## src/rtl/timer_pkg.sv

```systemverilog
// Shared definitions for the memory-mapped reload timer: register window
// layout, TCON bit positions and the address-to-word-offset helper.
`timescale 1ns/1ps
package timer_pkg;

  // Default base of the three-word register window.
  localparam logic [31:0] DEFAULT_ADDR_BASE = 32'h4000_0000;

  // Word offsets within the window.
  localparam logic [29:0] TH_OFS   = 30'd0;
  localparam logic [29:0] TL_OFS   = 30'd1;
  localparam logic [29:0] TCON_OFS = 30'd2;

  // TCON bit positions.
  localparam int TCON_EN = 0;
  localparam int TCON_IE = 1;
  localparam int TCON_IS = 2;

  // Word distance of a bus address from the window base; byte lanes are ignored.
  function automatic logic [29:0] word_offset(input logic [29:0] addr_word,
                                              input logic [29:0] base_word);
    return addr_word - base_word;
  endfunction

endpackage

```

## src/rtl/timer_prescaler.sv

```systemverilog
// Divides the clock by PRESCALE while enabled and emits a one-cycle tick on
// each wrap. The count is forced back to 0 whenever the timer is stopped, so
// every re-enable starts a full prescale period.
`timescale 1ns/1ps
module timer_prescaler
  import timer_pkg::*;
#(
  parameter int PRESCALE = 1
) (
  input  logic clk,
  input  logic reset,
  input  logic en,
  output logic tick
);

  generate
    if (PRESCALE <= 1) begin : g_pass
      // Every enabled cycle is a tick; no counter state is needed.
      logic unused_inputs;
      assign unused_inputs = clk ^ reset;
      assign tick = en;
    end else begin : g_cnt
      localparam int CW = $clog2(PRESCALE);
      localparam logic [CW-1:0] LAST = CW'(PRESCALE - 1);

      logic [CW-1:0] count_reg;

      // Count 0..PRESCALE-1 while enabled, hold at 0 while stopped.
      always_ff @(posedge clk) begin
        if (!reset) begin
          count_reg <= '0;
        end else if (!en || count_reg == LAST) begin
          count_reg <= '0;
        end else begin
          count_reg <= count_reg + CW'(1);
        end
      end

      assign tick = en && (count_reg == LAST);
    end
  endgenerate

endmodule

```

## src/rtl/timer_periph.sv

```systemverilog
// Memory-mapped 32-bit reload timer: TH (reload), TL (counter) and TCON
// (EN/IE/IS). TL counts prescaled ticks, reloads from TH after 0xFFFF_FFFF
// and latches a sticky interrupt status when IE is set.
`timescale 1ns/1ps
module timer_periph
  import timer_pkg::*;
#(
  parameter logic [31:0] ADDR_BASE = DEFAULT_ADDR_BASE,
  parameter int          PRESCALE  = 1
) (
  input  logic        clk,
  input  logic        reset,
  input  logic        MemRd,
  input  logic        MemWr,
  input  logic [31:0] Addr,
  input  logic [31:0] WriteData,
  output logic [31:0] ReadData,
  output logic        Interrupt
);

  logic [31:0] th_reg;
  logic [31:0] tl_reg;
  logic        en_reg;
  logic        ie_reg;
  logic        is_reg;

  logic [29:0] ofs;
  logic        sel_th, sel_tl, sel_tcon;
  logic        wr_th, wr_tl, wr_tcon;
  logic        tick;
  logic        overflow;
  logic        set_is;

  // Byte-lane bits take no part in decode.
  logic unused_addr_bits;
  assign unused_addr_bits = ^Addr[1:0];

  assign ofs      = word_offset(Addr[31:2], ADDR_BASE[31:2]);
  assign sel_th   = (ofs == TH_OFS);
  assign sel_tl   = (ofs == TL_OFS);
  assign sel_tcon = (ofs == TCON_OFS);

  assign wr_th   = MemWr && sel_th;
  assign wr_tl   = MemWr && sel_tl;
  assign wr_tcon = MemWr && sel_tcon;

  timer_prescaler #(
    .PRESCALE(PRESCALE)
  ) u_prescaler (
    .clk  (clk),
    .reset(reset),
    .en   (en_reg),
    .tick (tick)
  );

  // Overflow is the tick that finds TL saturated; it only raises IS if the
  // interrupt was enabled before any same-cycle TCON write.
  assign overflow = tick && (tl_reg == 32'hFFFF_FFFF);
  assign set_is   = overflow && ie_reg;

  // Register updates: bus writes take priority over counting, but a
  // coincident overflow still latches IS so no interrupt is lost.
  always_ff @(posedge clk) begin
    if (!reset) begin
      th_reg <= '0;
      tl_reg <= '0;
      en_reg <= 1'b0;
      ie_reg <= 1'b0;
      is_reg <= 1'b0;
    end else begin
      if (wr_th) begin
        th_reg <= WriteData;
      end

      if (wr_tl) begin
        tl_reg <= WriteData;
      end else if (tick) begin
        tl_reg <= overflow ? th_reg : tl_reg + 32'd1;
      end

      if (wr_tcon) begin
        en_reg <= WriteData[TCON_EN];
        ie_reg <= WriteData[TCON_IE];
        is_reg <= WriteData[TCON_IS] | set_is;
      end else if (set_is) begin
        is_reg <= 1'b1;
      end
    end
  end

  // Combinational read mux; unmapped offsets and idle bus read as zero.
  always_comb begin
    ReadData = '0;
    if (MemRd) begin
      if (sel_th) begin
        ReadData = th_reg;
      end else if (sel_tl) begin
        ReadData = tl_reg;
      end else if (sel_tcon) begin
        ReadData = {29'd0, is_reg, ie_reg, en_reg};
      end
    end
  end

  assign Interrupt = is_reg & ie_reg;

endmodule

```

## config.mk

```make
export PLATFORM = asap7
export DESIGN_NAME = timer_periph
export DESIGN_NICKNAME = d
export VERILOG_FILES = /design/src/rtl/timer_pkg.sv /design/src/rtl/timer_prescaler.sv /design/src/rtl/timer_periph.sv
export SDC_FILE = /design/constraint.sdc
export NUM_CORES = 1
export LEC_CHECK = 0
export BUFFER_PORTS_ARGS = -buffer_cell BUFx2_ASAP7_75t_R
export CORE_ASPECT_RATIO = 1.75
export CORE_MARGIN = 1.5
export CORE_UTILIZATION = 51
export CORNER = WC
export DETAILED_ROUTE_END_ITERATION = 6
export PLACE_DENSITY = 0.78
export SLEW_MARGIN = 15
export SYNTH_ARGS = -nofsm -noshare
export SYNTH_HDL_FRONTEND = slang
export SYNTH_SLANG_ARGS = --single-unit
```

## constraint.sdc

```tcl
# times in ps, capacitances in fF
create_clock -name clk -period 530 [get_ports clk]
set_clock_uncertainty 15 [all_clocks]
set_input_delay 53 -clock clk [delete_from_list [all_inputs] [get_ports clk]]
set_output_delay 53 -clock clk [all_outputs]
set_load 5 [all_outputs]
```

==> metrics.yaml <==
run_status:
  status: "complete, but fails checks"
  violations: "negative setup slack"
setup_path:
  cp-start-kind: "input port"
  path_buf_inv: 3
  slowest_delay_ps: 86
  worstSetupPathType: "in -> out"
  r2r.worst_path.cells: 7
  cp-end-kind: "output port"
  cp_max_fo: 7
  cp_top_family: "simple AND/OR/NAND/NOR gates"
  worstReg2RegStart: "tl_reg[1]"
  cp.required_ps: 462
  r2r_end: "tl_reg[24]"
  arrival_ps: 474
  crit_chain: "BUFx12f -> OR4x1 -> OR5x1 -> OR5x1 -> OR2x6 -> BUFx6f -> OAI22x1 -> AND2x4 -> BUFx6f"
  reg2reg_slack_ps: 5
  slowest_stage: "OR5x1"
floorplan:
  io_pins: 101
  design.die.area_um2: 216
  core-area_um2: 131
  die_x_um: 11.8
  fp-row-count: 56
  die_y_um: 18.3
  initial_core_util_pct: 52.1
timing:
  final.min_clock_period_ps: 542
  tightest_slew_ps: 182
  drv_slew: 0
  relSlewSlack_pct: 43.1
  fin_crit_sh_pct: 102
  whs_ps: 6.35
  fmax_ghz: 1.85
  finalHoldViolCount: 0
  fin_setup_tns_ps: -224
  timing.final.ws_setup_ps: -12.0
  rsz0062_at_grt: "true"
  final-setup-viol-count: 30
job:
  maxCapViolations: 0
clock_tree:
  cts.path.max_buffers: 2
  cts_inserted_buffers: 9
  clk_pin_slew_ps: 39
  cts_tree: "built"
  clock_latency_ps: 93
  ctsHtreeMaxLevel: 3
  numClockSinks: 67
  clock-root-buffer: "BUFx4"
synth:
  synth.distinct_cells: 31
  netlist_area_um2: 68.5
  yosys.area.top_type: "DFFHQNx1"
  syn_nets: 602
  synth_top_area_share_pct: 28.5
  async_flop_share_pct: 0
  postSynthAreaPerCell_um2: 0.128
  synthCells: 534
  synthTopCellsByArea: "DFFHQNx1, OA211x2, BUFx2, OAI22x1, OAI21x1"
  yosysSeqAreaShare_pct: 28.5
  synth-seq-cells: 67
  ys_warn_count: 1
  ys.flop_type: "DFFHQNx1"
detailed_routing:
  vias: 5681
  dr.pass1.iters: 6
  drtIter0Drc: 99
  post_drt_wl_per_cell_um: 2.18
  vias_per_cell: 7.30
  drc_errors: 0
  routed_wl_um: 1700
  ant_nets: 0
global_routing:
  grt_busiest_layer: "M3"
  grt_use_m2_pct: 18.0
  grt_overflow: 0
  grt_max_degree: 41
  grtUsagem4_pct: 2.09
  grt_use_total_pct: 9.47
  grt_pass1_wl_um: 2660
  grt_pass1_vias: 5572
  m3_usage_pct: 21.4
final_layout:
  antennaDiodeCount: 0
  area_delta_synth_final_pct: 27.4
  drive_gt1_share_pct: 52.3
  nets: 729
  post-route-util_pct: 66.4
worst_hold_path:
  min_to: "tl_reg[11]"
  hold_path_class: "in -> reg"
  min_path_cells: 4
  hold_start: "WriteData[11]"
place:
  io_buffers: 98
  gp_congestion: 0.561
  dp_hpwl_um: 1250
power_and_ir_drop:
  irDropWorstVdd_mv: 1.54
  p_total_uw: 251
  p_per_area_nw_per_um2: 2870
  p_leak_nw: 1380
==> worst max-delay path by stage <==
stage,cells after the start,end,slack [ps],from
2_1_floorplan,10,tl_reg[23],-47,tl_reg[0]
3_3_place_gp,9,ReadData[6],-26,Addr[10]
3_5_place_dp,9,ReadData[12],-32,Addr[27]
4_1_cts,9,ReadData[12],-26,Addr[10]
5_1_grt,9,ReadData[25],-22,Addr[27]
6_report,9,ReadData[24],-12,Addr[27]
==> cells by family (layout without fill, tap and decap cells) <==
group                     Yosys count  in the layout  synth area share [%]
xor gates and xnor gates           19             19                  4.45
AOI/OAI and AO/OA                 176            176                  33.9
and+or+nand+nor                   152            152                  20.7
buffers and inverters             120            252                  12.4
DFF                                67             67                  28.5
==> worst register-to-register path, stage by stage (launching register included) <==
cell and delay [ps]:
DFFHQNx1 87, OR5x1 91, OR4x1 70, OR3x1 71, BUFx6f 43, OR4x1 58
OA211x2 54, OA21x2 37
==> cell type report <==
class,count,area (um^2)
timing repair buffer,204,18.9
multi-input combinational,347,41.8
inverter,32,1.40
clock inverter,3,0.248
tap,112,3.27
clock buffer,13,2.11
sequential,67,19.5
fill,703,44.2
==> synthesized netlist by cell type, drive strengths merged, types with 6 or more instances <==
library cell / instances
AND2: 30
AND3: 7
AO21: 6
AO221: 8
AOI211: 21
BUF: 88
DFFHQN: 67
INV: 32
NAND2: 38
NOR2: 9
OA21: 7
OA211: 57
OAI21: 32
OAI22: 29
OR2: 14
OR3: 18
OR4: 23
OR5: 11
XNOR2: 18
==> routing by layer <==
metal | wire length [um] | vias to the layer above
M5 | 90 | 0
M6 | 0 | 0
M2 | 525 | 3056
M4 | 146 | 84
M7 | 0 | -
M3 | 936 | 379
M1 | - | 2162
==> metrics by stage <==
step / cell area (um^2) / worst slack, ps / std cells
detailed placement: 78.3 / -31.5 / 717
CTS: 84.9 / -25.7 / 769
floorplan: 70.6 / -47.2 / 534
global placement: 78.3 / -25.8 / 717
finish: 87.2 / -12.0 / 778
global route: 87.2 / -21.9 / 778
==> timing repair <==
item / CTS / global route
setup endpoints to repair: 32 / 36
cloned: 2 / 1
setup buffers: 2 / 8
pin swaps: 3 / 16
hold buffers: 32 / 0
endpoints found under the hold margin: 60 / 0
gates resized for setup: 61 / 59
==> layout by cell type (no fill, tap or decap), types with 2 or more instances in the layout <==
cell type / instances
AND2x4: 20
NAND2x1: 38
NOR2x1: 9
INVx3: 2
BUFx3: 7
OR2x2: 11
AO221x1: 8
BUFx4: 9
AND2x2: 10
AOI211x1: 21
BUFx4f: 6
OA211x2: 57
AO21x1: 6
BUFx6f: 43
OAI21x1: 32
INVx1: 32
AOI21x1: 5
OAI22x1: 29
OR4x1: 23
AOI221x1: 5
OR5x1: 11
AND3x1: 7
AOI22x1: 5
BUFx12f: 3
BUFx24: 2
XNOR2x2: 18
OR2x6: 3
DFFHQNx1: 67
BUFx2: 146
OR3x1: 18
OA21x2: 7
==> power by group <==
part	switching, mW	internal [mW]	leakage, nW
combinational	0.0101	0.0107	1170
sequential	0.000000000228	0.117	167
clock	0.0468	0.0645	44.7
Power figures use the tool's default switching activity.
